### src/rtl/wisc_pkg.sv
// wisc_pkg: shared WISC-F18 definitions for the program loader slice.
//   - field widths of the decoded instruction interface
//   - opcode enumeration (ADD..HLT), numbering matches instruction bits [15:12]
//   - loader FSM state enumeration
package wisc_pkg;

  localparam int unsigned WORD_W = 16;
  localparam int unsigned OP_W   = 4;
  localparam int unsigned REG_W  = 4;
  localparam int unsigned IMM_W  = 9;
  localparam int unsigned COND_W = 3;

  typedef enum logic [OP_W-1:0] {
    OP_ADD    = 4'h0,
    OP_SUB    = 4'h1,
    OP_XOR    = 4'h2,
    OP_RED    = 4'h3,
    OP_SLL    = 4'h4,
    OP_SRA    = 4'h5,
    OP_ROR    = 4'h6,
    OP_PADDSB = 4'h7,
    OP_LW     = 4'h8,
    OP_SW     = 4'h9,
    OP_LLB    = 4'hA,
    OP_LHB    = 4'hB,
    OP_B      = 4'hC,
    OP_BR     = 4'hD,
    OP_PCS    = 4'hE,
    OP_HLT    = 4'hF
  } opcode_e;

  typedef enum logic [1:0] {
    ST_IDLE,
    ST_LOAD,
    ST_WRITE,
    ST_DONE
  } ld_state_e;

endpackage

### src/rtl/instr_encoder.sv
// instr_encoder: combinational WISC-F18 instruction encoder.
//   opcode, rd, rs, rt, imm, cond : decoded instruction fields
//   word    : 16-bit encoded instruction
//   illegal : immediate out of range for the opcode (word is then don't-care)
module instr_encoder
  import wisc_pkg::*;
(
  input  logic [OP_W-1:0]   opcode,
  input  logic [REG_W-1:0]  rd,
  input  logic [REG_W-1:0]  rs,
  input  logic [REG_W-1:0]  rt,
  input  logic [IMM_W-1:0]  imm,
  input  logic [COND_W-1:0] cond,
  output logic [WORD_W-1:0] word,
  output logic              illegal
);

  always_comb begin
    word    = '0;
    illegal = 1'b0;
    case (opcode_e'(opcode))
      OP_ADD, OP_SUB, OP_XOR, OP_RED, OP_PADDSB: begin
        word = {opcode, rd, rs, rt};
      end
      OP_SLL, OP_SRA, OP_ROR: begin
        // shift amount 0..15: all upper bits (incl. sign) must be clear
        word    = {opcode, rd, rs, imm[3:0]};
        illegal = (imm[8:4] != '0);
      end
      OP_LW, OP_SW: begin
        // offset -8..7: bits [8:3] must be a pure sign extension
        word    = {opcode, rd, rs, imm[3:0]};
        illegal = !((imm[8:3] == '0) || (imm[8:3] == '1));
      end
      OP_LLB, OP_LHB: begin
        word    = {opcode, rd, imm[7:0]};
        illegal = imm[8];
      end
      OP_B: begin
        word = {opcode, cond, imm};
      end
      OP_BR: begin
        word = {opcode, cond, 1'b0, rs, 4'b0000};
      end
      OP_PCS: begin
        word = {opcode, rd, 8'h00};
      end
      OP_HLT: begin
        word = {opcode, 12'h000};
      end
      default: begin
        word    = '0;
        illegal = 1'b0;
      end
    endcase
  end

endmodule

### src/rtl/program_loader.sv
// program_loader: writes a WISC-F18 program into instruction memory.
//   Start/BaseAddr        : begin a load session (sampled only when idle)
//   InValid/InReady       : handshake for decoded instruction fields
//   Opcode..Cond          : decoded fields, encoded by instr_encoder
//   MemWrEn/MemAddr/MemWData/MemReady : imem write port, held until MemReady
//   Done  : one-cycle pulse at end of load (HLT written or address overflow)
//   Err   : sticky per session, illegal immediate or address overflow
//   Count : words written since Start
module program_loader
  import wisc_pkg::*;
#(
  parameter int unsigned ADDR_W = 16
) (
  input  logic                clk,
  input  logic                rst_n,
  input  logic                Start,
  input  logic [ADDR_W-1:0]   BaseAddr,
  input  logic                InValid,
  output logic                InReady,
  input  logic [OP_W-1:0]     Opcode,
  input  logic [REG_W-1:0]    Rd,
  input  logic [REG_W-1:0]    Rs,
  input  logic [REG_W-1:0]    Rt,
  input  logic [IMM_W-1:0]    Imm,
  input  logic [COND_W-1:0]   Cond,
  output logic                MemWrEn,
  output logic [ADDR_W-1:0]   MemAddr,
  output logic [WORD_W-1:0]   MemWData,
  input  logic                MemReady,
  output logic                Done,
  output logic                Err,
  output logic [ADDR_W-1:0]   Count
);

  localparam logic [ADDR_W-1:0] ADDR_MAX = {{(ADDR_W-1){1'b1}}, 1'b0};

  ld_state_e           state, state_nxt;
  logic [WORD_W-1:0]   enc_word;
  logic                enc_illegal;
  logic                word_is_hlt;
  logic                addr_at_max;

  instr_encoder u_enc (
    .opcode  (Opcode),
    .rd      (Rd),
    .rs      (Rs),
    .rt      (Rt),
    .imm     (Imm),
    .cond    (Cond),
    .word    (enc_word),
    .illegal (enc_illegal)
  );

  assign word_is_hlt = (opcode_e'(MemWData[15:12]) == OP_HLT);
  assign addr_at_max = (MemAddr == ADDR_MAX);

  // Handshake strobes decode straight from the state so an async reset
  // drops them immediately.
  always_comb begin
    state_nxt = state;
    InReady   = 1'b0;
    MemWrEn   = 1'b0;
    Done      = 1'b0;
    case (state)
      ST_IDLE: begin
        if (Start) state_nxt = ST_LOAD;
      end
      ST_LOAD: begin
        InReady = 1'b1;
        if (InValid && !enc_illegal) state_nxt = ST_WRITE;
      end
      ST_WRITE: begin
        MemWrEn = 1'b1;
        if (MemReady) state_nxt = (word_is_hlt || addr_at_max) ? ST_DONE : ST_LOAD;
      end
      ST_DONE: begin
        Done      = 1'b1;
        state_nxt = ST_IDLE;
      end
      default: state_nxt = ST_IDLE;
    endcase
  end

  always_ff @(posedge clk or negedge rst_n) begin
    if (!rst_n) state <= ST_IDLE;
    else        state <= state_nxt;
  end

  always_ff @(posedge clk or negedge rst_n) begin
    if (!rst_n) begin
      MemAddr  <= '0;
      MemWData <= '0;
      Count    <= '0;
      Err      <= 1'b0;
    end else begin
      case (state)
        ST_IDLE: begin
          if (Start) begin
            MemAddr <= {BaseAddr[ADDR_W-1:1], 1'b0};
            Count   <= '0;
            Err     <= 1'b0;
          end
        end
        ST_LOAD: begin
          if (InValid) begin
            if (enc_illegal) Err <= 1'b1;
            else             MemWData <= enc_word;
          end
        end
        ST_WRITE: begin
          if (MemReady) begin
            Count <= Count + ADDR_W'(1);
            // HLT ends the load cleanly even at the top address; only a
            // non-HLT word there is an overflow, and the address never wraps.
            if (!word_is_hlt) begin
              if (addr_at_max) Err <= 1'b1;
              else             MemAddr <= MemAddr + ADDR_W'(2);
            end
          end
        end
        default: ;
      endcase
    end
  end

endmodule

### config.mk
export PLATFORM = asap7
export DESIGN_NAME = program_loader
export DESIGN_NICKNAME = d
export VERILOG_FILES = /design/src/rtl/wisc_pkg.sv /design/src/rtl/instr_encoder.sv /design/src/rtl/program_loader.sv
export SDC_FILE = /design/constraint.sdc
export NUM_CORES = 1
export LEC_CHECK = 0
export BUFFER_PORTS_ARGS = -buffer_cell BUFx2_ASAP7_75t_R
export CAP_MARGIN = 25
export CORE_MARGIN = 2
export CORE_UTILIZATION = 48
export CORNER = BC
export DETAILED_ROUTE_END_ITERATION = 7
export GPL_TIMING_DRIVEN = 0
export PLACE_DENSITY = 0.74
export SYNTH_ARGS = -nofsm -noshare
export SYNTH_HDL_FRONTEND = slang
export SYNTH_SLANG_ARGS = --single-unit
### constraint.sdc
# times in ps, capacitances in fF
create_clock -name clk -period 235 [get_ports clk]
set_clock_uncertainty 20 [all_clocks]
set_input_delay 11.75 -clock clk [delete_from_list [all_inputs] [get_ports clk]]
set_output_delay 11.75 -clock clk [all_outputs]
set_load 10 [all_outputs]
==> results of run 1 <==
==> cell families after synthesis <==
group	after synthesis
buf+inv	79
compound gates	98
other cells	2
xor+xnor	4
simple gates	103
flops	50
==> worst reg2reg max path: cells and delay by family (launching register included) <==
family                 cells  stage delay (ps)
and+or+nand+nor            4              139
DFF                        1               48
AOI/OAI and AO/OA          2               22
buffers and inverters      1               16
==> layout by cell type, fill, tap and decap left out, types with 2 or more instances in the layout <==
| cell | instances |
|---|---|
| BUFx2 | 243 |
| INVx1 | 61 |
| DFFASRHQNx1 | 50 |
| TIEHIx1 | 50 |
| AO21x1 | 27 |
| BUFx3 | 26 |
| NAND2x1 | 25 |
| OA21x2 | 21 |
| AND3x1 | 16 |
| AOI21x1 | 15 |
| OR3x1 | 13 |
| AND2x2 | 10 |
| AO32x1 | 9 |
| NOR2x1 | 8 |
| OAI21x1 | 8 |
| AOI221x1 | 7 |
| OR4x1 | 7 |
| OR5x1 | 5 |
| OA211x2 | 5 |
| AO22x1 | 4 |
| OR2x2 | 4 |
| OR3x4 | 4 |
| XNOR2x2 | 4 |
| INVx2 | 2 |
| BUFx4f | 2 |
| AND4x1 | 2 |
| OR4x2 | 2 |
| OR3x2 | 2 |
| BUFx6f | 2 |
| INVx3 | 2 |
==> cell type report <==
type / instances / area share
Buffer: 16 / 0.01977
Clock buffer: 6 / 0.007866
Clock inverter: 2 / 0.002126
Inverter: 63 / 0.04060
Multi-Input combinational cell: 206 / 0.3170
Sequential cell: 50 / 0.2764
Tap cell: 70 / 0.02976
Tie cell: 51 / 0.03253
Timing Repair Buffer: 252 / 0.2740
==> synth_stat cells, types with 4 or more instances <==
library cell  count  area share
AOI21x1          15       0.039
AO21x1           28       0.055
BUFx2            14       0.023
AO22x1            4       0.012
AOI221x1          7       0.032
AO32x1            9       0.024
OR3x1            15       0.029
XNOR2x2           4       0.014
OR3x4             4       0.012
AND2x2           10       0.020
OAI21x1           8       0.021
DFFASRHQNx1      50        0.43
OR5x1             5       0.013
AND3x1           17       0.033
OR4x1             7       0.016
NOR2x1            8       0.016
INVx1            63       0.062
OA211x2           5       0.013
OR2x2             4      0.0079
OA21x2           21       0.048
NAND2x1          24       0.047
==> per-layer routing <==
layer	part of all wire	vias up
M7	0	-
M6	0	0
M5	0.054	0
M4	0.13	80
M3	0.51	345
M2	0.30	2459
M1	-	1711
==> flip-flops by register name, indices dropped and copies added, names as in the netlist <==
signal / flops
Count: 16
MemAddr: 15
Err: 1
state: 2
MemWData: 16
==> path summary, 6_finish.rpt <==
kind | to | slack, ps
worst max register to register | MemAddr[10] | -22
max in group asynchronous | MemAddr[6] | 144
worst min-delay path | MemAddr[1] | 3
min in group asynchronous | MemAddr[9] | 4
worst min register to register | MemWData[2] | 20
worst max-delay path | MemAddr[10] | -22
==> power breakdown <==
part | internal [µW] | leakage [µW] | total, µW | switching [µW]
sequential | 458 | 0.00570 | 562 | 104
clock | 53.6 | 0.000468 | 158 | 105
combinational | 535 | 0.0300 | 1410 | 877
==> what timing repair did <==
| action | 4_1_cts | 5_1_grt |
|---|---|---|
| cloned | 2 | 0 |
| endpoints found under the setup margin | 29 | 36 |
| setup buffers | 12 | 10 |
| pin swaps | 13 | 6 |
| hold endpoints to repair | 89 | 18 |
| resized for setup | 11 | 6 |
| hold buffers | 115 | 18 |
==> through the flow <==
step                      hold WS, ps  power [µW]  worst slack (ps)  instance area, µm²
after floorplan                -25.15        1576            -29.34               46.66
after global placement          7.811        1809            -42.82               55.70
after detailed placement        7.704        1817            -42.33               55.70
after CTS                      -6.040        2096            -19.86               66.27
after global routing           0.2224        2199            -24.35               68.58
final                           2.572        2132            -21.99               68.58
==> out/results.tsv, run 1 <==
metric	value	unit
tritoncts	done	
dr_wl_m3	694	µm
crit_chain	OR5x1, OR4x2, OR4x2, AND2x4, BUFx6f, AOI21x1, AO21x1	
hp-start	BaseAddr[1]	
finish.utilization	0.7593	
yosysWarningCount	1	
startpoint	MemAddr[1]	
crit_path_max_incr_delay	48	ps
synthArstFlopShare	1.000	
start_util	0.4928	
grt_setup_unrepaired	yes	
netlist_instances	336	
crit_family	simple AND/OR/NAND/NOR gates	
critical_path_class	reg2reg	
seqCellArea	18.95	µm²
grt_usage	0.08383	
post-route-period-util	1.094	
grt-busiest-layer	M3	
wire_per_inst	1.894	µm
io_buffers	96	
die_h	13.63	µm
maxCapViolCount	0	
crit_path_max_fanout	5	
synth_xor_xnor_area_share	0.01441	
tightest_slew	179.8	ps
drive_above_1_share	0.5186	
fill_cells	447	
num_rows	35	
multiInputGateArea	21.74	µm²
startpoint_type	flip-flop	
cpMaxStageDelayCell	DFFASRHQNx1	
fin_crit	257.0	ps
core_area	90.32	µm²
finalNonFillerCells	716	
ys_ff_latch	50	
synth.avg_cell_area	0.1325	µm²
vias_per_cell	6.418	
synthAdderAreaFrac	0	
clock_tree.root_cell	BUFx2	
layout_setup_ws	-21.99	ps
grt_overflow_total	0	
cts.sink_count	50	
seq_area_frac_synth	0.4258	
wl_m2	410	µm
netlist_area	44.51	µm²
power_leakage	0.03620	µW
hold_depth	4	
gp_congestion	0.5638	
drtPass1Iterations	4	
synth_compound_area_frac	0.2473	
finalHoldViolCount	0	
dieArea	185.8	µm²
failed_checks	negative setup slack	
die_x	13.63	µm
m4_length	178	µm
via_count	4595	
grt_max_degree	51	
timing.fmax	3891	MHz
cp_num_buf_inv	1	
status	finished with violations	
drtAntennaViolNets	0	
dr.first_iter.drc_count	98	
final_nets	694	
numCtsBuffers	5	
r2r-start	MemAddr[1]	
ys.flop_type	DFFASRHQNx1	
dp.cells	551	
drv_slew	0	
use_m2	0.1597	
setup_viol	16	
htree_levels	2	
maxSlewHeadroom	0.4382	
grt_util_m4	0.04221	
crit_cells	7	
r2r_cells	7	
drcViolationCount	0	
diodes	0	
synth-simple-area-share	0.2204	
synth_comb_area_leader	compound AO/OA/AOI/OAI gates	
dp_hpwl	860.7	µm
cts_max_path_buffers	2	
endpoint_kind	flip-flop	
global_route.usage.m3	0.1794	
worstPathArrival	267	ps
hold_class	in2reg	
clk_latency	43	ps
ys_types	33	
cts.clk_slew.worst_paths	33	ps
cp_data_required_time	245	ps
synthToLayoutAreaGrowth	54.08	%
grt_pass1_wl	2030	µm
tns	-242.6	ps
drt_wl_total	1356	µm
ios	101	
cpMostUsedCell	OR4x2	
power_density	31080	nW/µm²
grt_pass1_vias	4152	
ir_drop	10.65	mV
No activity file was read; power rests on OpenSTA's default activity.
==> inputs of run 2 (changes only) <==
--- a/config.mk
+++ b/config.mk
@@ -8,7 +8,7 @@
 export BUFFER_PORTS_ARGS = -buffer_cell BUFx2_ASAP7_75t_R
 export CAP_MARGIN = 25
 export CORE_MARGIN = 2
-export CORE_UTILIZATION = 48
+export CORE_UTILIZATION = 50
 export CORNER = BC
 export DETAILED_ROUTE_END_ITERATION = 7
 export GPL_TIMING_DRIVEN = 0
==> constraint.sdc (replaced) <==
# times in ps, capacitances in fF
create_clock -name clk -period 270 [get_ports clk]
set_clock_uncertainty 20 [all_clocks]
set_input_delay 13.5 -clock clk [delete_from_list [all_inputs] [get_ports clk]]
set_output_delay 13.5 -clock clk [all_outputs]
set_load 10 [all_outputs]
==> out/results.tsv, run 2 (synthesis results as in run 1) <==
metric	value	unit	change
status	complete, no violations		
clk_latency	44	ps	about the same
core_area	85.76	µm²	-5.1%
rrSetupSlack	5	ps	+27 ps
htree_levels	2		unchanged
grt_overflow_total	0		unchanged
p_switching	943.2	µW	-13%
crit_path_max_incr_delay	44	ps	-4 ps
io_buffers	96		unchanged
finalHoldViolCount	0		unchanged
ios	101		unchanged
seq_power_share	0.260		-0.004
placed_area	55.64	µm²	-0.10%
fin_crit	264.6	ps	+7.607 ps
power_leakage	0.03404	µW	-6.0%
drive_above_1_share	0.4952		-0.02340
dieArea	180.5	µm²	-2.8%
drtPass1Iterations	4		unchanged
final_common_cell	BUFx2		
layout_setup_ws	5.408	ps	+27.39 ps
final_nets	670		-3.5%
dp_hpwl	844.4	µm	-1.9%
dr_wl_m3	603	µm	-13%
crit_chain	BUFx3, OR4x1, OR4x2, OR4x2, AND2x4, OA211x2, AOI21x1		
mostFrequentLayoutCells	BUFx2 (237), INVx1 (61), DFFASRHQNx1 (50), TIEHIx1 (50), AO21x1 (28)		
diodes	0		unchanged
cp_num_buf_inv	1		unchanged
fin_area	66.57	µm²	-2.9%
synthToLayoutAreaGrowth	49.56	%	
power_density	28380	nW/µm²	-8.7%
clock_tree.root_cell	BUFx2		
pre_cts_slack	-8.745	ps	+33.59 ps
grt_setup_unrepaired	no		
die_x	13.44	µm	-1.4%
holdWs	0.01704	ps	-2.555 ps
fin_total_pwr	1889	µW	-11%
cp_data_required_time	279	ps	+34 ps
grt_max_degree	51		unchanged
comb_power_share	0.650		-0.012
p_int	945.9	µW	-9.6%
drtAntennaViolNets	0		unchanged
startpoint_type	flip-flop		
crit_path_max_fanout	7		+2
gp_congestion	0.5789		+2.7%
grt_usage	0.08133		-0.002502
drcViolationCount	0		unchanged
die_h	13.44	µm	-1.4%
clockPowerShare	0.090		+0.016
finalNonFillerCells	690		-3.6%
maxSlewHeadroom	0.5086		+0.07044
grt_pass1_vias	3980		-4.1%
timing.fmax	3779	MHz	-2.9%
num_rows	34		-2.9%
worstPathArrival	274	ps	+7 ps
hold_class	in2reg		
maxCapViolCount	0		unchanged
via_count	4326		-5.9%
cpMostUsedCell	OR4x2		
tightest_slew	157.2	ps	-22.54 ps
grt_pass1_wl	1955	µm	-3.7%
drv_slew	0		unchanged
cts.clk_slew.worst_paths	34	ps	about the same
start_util	0.5190		+0.02622
numCtsBuffers	5		unchanged
vias_per_cell	6.270		-2.3%
cpMaxStageDelayCell	DFFASRHQNx1		
endpoint_kind	flip-flop		
cts.sink_count	50		unchanged
wl_m2	420	µm	+2.4%
dr.first_iter.drc_count	80		-18%
critical_path_class	reg2reg		
drt_wl_total	1272	µm	-6.2%
cts_max_path_buffers	2		unchanged
ir_drop	8.813	mV	-17%
crit_family	simple AND/OR/NAND/NOR gates		
m4_length	181	µm	+1.7%
wire_per_inst	1.843	µm	-2.7%
p_sw_frac	0.4993		-0.009892
top_regs	Count: 16 flops, MemWData: 16 flops, MemAddr: 15 flops		
tritoncts	done		
post-route-period-util	0.9800		-0.1136
dp.cells	549		-0.36%
setup_viol	0		-16
run 2: path summary, 6_finish.rpt:
check                             from     endpoint  cells after the start
setup / recovery            MemAddr[8]   MemAddr[4]                      7
hold / removal                  Imm[3]  MemWData[3]                      6
setup reg to reg            MemAddr[8]   MemAddr[4]                      7
hold reg to reg            MemAddr[14]  MemAddr[14]                      1
max in group asynchronous        rst_n     Count[9]                      4
min in group asynchronous        rst_n   MemAddr[8]                      4
run 2: per-layer routing:
| layer | track usage | part of all wire |
|---|---|---|
| M7 | 0 | 0 |
| M6 | 0 | 0 |
| M5 | 0.02562 | 0.053 |
| M4 | 0.04039 | 0.14 |
| M3 | 0.1620 | 0.47 |
| M2 | 0.1695 | 0.33 |
run 2: layout make-up:
| class | count | area, µm² |
|---|---|---|
| tap | 68 | 1.983 |
| fill | 448 | 19.19 |
| inverter | 63 | 2.785 |
| timing repair buffer | 228 | 16.74 |
| clock inverter | 1 | 0.07290 |
| tie | 51 | 2.231 |
| multi-input combinational | 206 | 21.70 |
| clock buffer | 7 | 0.8311 |
| sequential | 50 | 18.95 |
| buffer | 16 | 1.283 |
run 2: timing repair:
item | in CTS | in global routing
gates resized for setup | 2 | 4
setup buffers | 6 | 2
setup endpoints to repair | 10 | 9
hold buffers | 115 | 9
gates cloned | 1 | 0
hold endpoints to repair | 89 | 9
pin swaps | 3 | 2
run 2: power groups by stage:
stage	clock network, µW	registers, µW	logic [µW]
after floorplan	0	496	876
after global placement	0	508	1070
after detailed placement	0	510	1070
after CTS	171	488	1210
after global routing	178	498	1270
final	170	491	1230
run 2: stage by stage:
stage | util | setup TNS, ps
after floorplan | - | 0
after global placement | 0.6488 | -27.59
after detailed placement | 0.6488 | -31.81
after CTS | 0.7645 | 0
after global routing | 0.7763 | 0
final | 0.7763 | 0
run 2: tightest hold or removal path: cells and delay by family:
kind	cells	cell delay (ps)
buf+inv	4	50
compound gates	2	13
==> inputs of run 3 (changes only) <==
--- a/config.mk
+++ b/config.mk
@@ -8,11 +8,13 @@
 export BUFFER_PORTS_ARGS = -buffer_cell BUFx2_ASAP7_75t_R
 export CAP_MARGIN = 25
 export CORE_MARGIN = 2
-export CORE_UTILIZATION = 50
+export CORE_UTILIZATION = 26
 export CORNER = BC
 export DETAILED_ROUTE_END_ITERATION = 7
 export GPL_TIMING_DRIVEN = 0
-export PLACE_DENSITY = 0.74
+export PLACE_DENSITY = 0.43
 export SYNTH_ARGS = -nofsm -noshare
 export SYNTH_HDL_FRONTEND = slang
+export SYNTH_HIERARCHICAL = 1
+export SYNTH_MINIMUM_KEEP_SIZE = 0
 export SYNTH_SLANG_ARGS = --single-unit
==> out/results.tsv, run 3 <==
metric	value	unit	change
grt_setup_unrepaired	yes		
synthToLayoutAreaGrowth	44.12	%	
synth.avg_cell_area	0.1327	µm²	+0.18%
fill_cells	1022		+130%
r2r_cells	6		-1
drtPass1Iterations	3		-1
worstPathArrival	281	ps	+7 ps
status	complete, no violations		
m4_length	116	µm	-36%
tightest_slew	123.7	ps	-33.53 ps
drt_wl_total	1447	µm	+14%
holdWs	2.083	ps	+2.065 ps
wl_m2	592	µm	+41%
core_area	186.6	µm²	+120%
grt_overflow_total	0		unchanged
vias_per_cell	6.114		-2.5%
grt_usage	0.05383		-0.02750
endpoint_kind	flip-flop		
io_buffers	96		unchanged
drv_slew	0		unchanged
r2r-start	MemAddr[1]		
grt_pass1_vias	4430		+11%
numCtsBuffers	5		unchanged
via_count	4610		+6.6%
dr.first_iter.drc_count	95		+19%
drcViolationCount	0		unchanged
cp_data_required_time	281	ps	+2 ps
die_x	17.91	µm	+33%
r2r-end	MemAddr[5]		
placed_area	62.36	µm²	+12%
ir_drop	5.235	mV	-41%
cts.clk_slew.worst_paths	22	ps	-12 ps
final_nets	702		+4.8%
gp_congestion	0.5289		-8.6%
hold_class	in2async		
finish.utilization	0.3884		-0.3878
die_h	17.91	µm	+33%
dr_wl_m3	686	µm	+14%
tritoncts	done		
num_rows	50		+47%
power_leakage	0.03635	µW	+6.8%
seq_area_frac_synth	0.3768		-0.04900
cts_max_path_buffers	2		unchanged
ios	101		unchanged
synth_area_leaders	DFFASRHQNx1 (38%), OA21x2 (6.7%), INVx1 (5.7%), OR4x1 (3.9%), NAND2x1 (3.8%)		
clock_tree.root_cell	BUFx4		
drive_above_1_share	0.5015		+0.006352
fin_total_pwr	1847	µW	-2.2%
clk_latency	45	ps	about the same
wire_per_inst	1.919	µm	+4.1%
yosysWarningCount	33		+32
finalNonFillerCells	754		+9.3%
htree_levels	2		unchanged
final_common_cell	BUFx2		
dp_hpwl	1087	µm	+29%
timing.fmax	3706	MHz	-1.9%
power_density	25480	nW/µm²	-10%
critical_path_class	reg2reg		
netlist_instances	379		+13%
synthMostInstantiatedCell	INVx1		
grt_max_degree	34		-33%
fin_area	72.49	µm²	+8.9%
ys_ff_latch	50		unchanged
synthArstFlopShare	1.000		unchanged
maxCapViolCount	0		unchanged
start_util	0.2695		-0.2495
post-route-period-util	0.9994		+0.01945
top_regs	Count: 16 flops, MemWData: 16 flops, MemAddr: 15 flops		
finalHoldViolCount	0		unchanged
grt_pass1_wl	2262	µm	+16%
synth_top_area_share	0.3768		-0.04900
startpoint_type	flip-flop		
dp.cells	624		+14%
ys_types	41		+24%
synth_top_cell_by_area	DFFASRHQNx1		
cts.sink_count	50		unchanged
netlist_area	50.30	µm²	+13%
diodes	0		unchanged
rrSetupSlack	0.2	ps	-5 ps
dieArea	320.7	µm²	+78%
maxSlewHeadroom	0.6134		+0.1048
crit_path_max_fanout	10		+3
ys.flop_type	DFFASRHQNx1		
drtAntennaViolNets	0		unchanged
ys_top_cells_by_count	INVx1 (66), DFFASRHQNx1 (50), OA21x2 (33), NAND2x1 (22), AO21x1 (21)		
fin_crit	269.8	ps	+5.251 ps
setup_viol	0		unchanged
mostFrequentLayoutCells	BUFx2 (230), INVx1 (65), DFFASRHQNx1 (50), TIEHIx1 (50), OA21x2 (33)		
[run 3: cell types whose count changed in the layout (fill, tap and decap cells not counted), moves of 7 or more]
cell / before / now
AO21x1: 28 / 21
AO222x2: 0 / 8
AO22x1: 4 / 11
AOI21x1: 15 / 7
AOI221x1: 7 / 0
BUFx2: 237 / 230
OA21x2: 21 / 33
OR4x1: 7 / 19
[run 3: critical path, stage by stage (launching register included)]
cell and delay [ps]:
DFFASRHQNx1 55, OR4x1 39, OR5x1 39, BUFx6f 19, OR3x2 37, OA211x2 34
OAI22x1 11
[run 3: per-layer routing]
| layer | vias to the layer above | share of wire | global-route usage |
|---|---|---|---|
| M4 | 48 | 0.080 | 0.02418 |
| M1 | 1831 | - | - |
| M5 | 0 | 0.035 | 0.01575 |
| M6 | 0 | 0 | 0 |
| M2 | 2542 | 0.41 | 0.1140 |
| M3 | 189 | 0.47 | 0.1081 |
| M7 | - | 0 | 0 |
[run 3: worst max-delay path by stage]
stage	slack (ps)	end	cells after the start	startpoint
finish	0.2	MemAddr[5]	6	MemAddr[1]
global route	-2	MemAddr[5]	6	MemAddr[3]
CTS	3	MemAddr[5]	6	MemAddr[3]
detailed placement	2	MemAddr[14]	6	MemAddr[3]
global placement	0.3	MemAddr[14]	6	MemAddr[3]
floorplan	19	MemAddr[14]	6	MemAddr[3]
[run 3: kinds of logic (layout without fill, tap and decap cells)]
kind of cell | after synthesis | count (layout) | synth area share
AOI/OAI and AO/OA | 116 | 116 | 0.2855
and+or+nand+nor | 119 | 119 | 0.2293
DFF | 50 | 50 | 0.3768
buffers and inverters | 90 | 316 | 0.1003
xor gates and xnor gates | 2 | 2 | 0.006377
other | 2 | 51 | 0.001739
[run 3: power by group]
group	internal, µW	switching, µW
combinational	445	718
sequential	389	102
clock	96.6	96.6
total	931	916
[run 3: cell type report]
class	instances	area, µm²	area share
Buffer	21	1.866	0.02574
Clock buffer	7	0.9769	0.01348
Clock inverter	1	0.07290	0.001006
Inverter	68	3.135	0.04324
Multi-Input combinational cell	237	26.21	0.3616
Sequential cell	50	18.95	0.2615
Tap cell	100	2.916	0.04023
Tie cell	51	2.231	0.03077
Timing Repair Buffer	219	16.13	0.2224
[run 3: repair_timing]
action	CTS	global route
hold endpoints to repair	87	0
hold buffers	116	0
setup buffers	4	3
pin swaps	1	0
setup endpoints to repair	2	3
resized for setup	1	1
[run 3: metrics by stage]
| step | setup WS, ps | setup TNS, ps |
|---|---|---|
| detailed placement | 1.528 | 0 |
| floorplan | 19.10 | 0 |
| CTS | 2.880 | 0 |
| finish | 0.1569 | 0 |
| global route | -2.472 | -2.472 |
| global placement | 0.2715 | 0 |
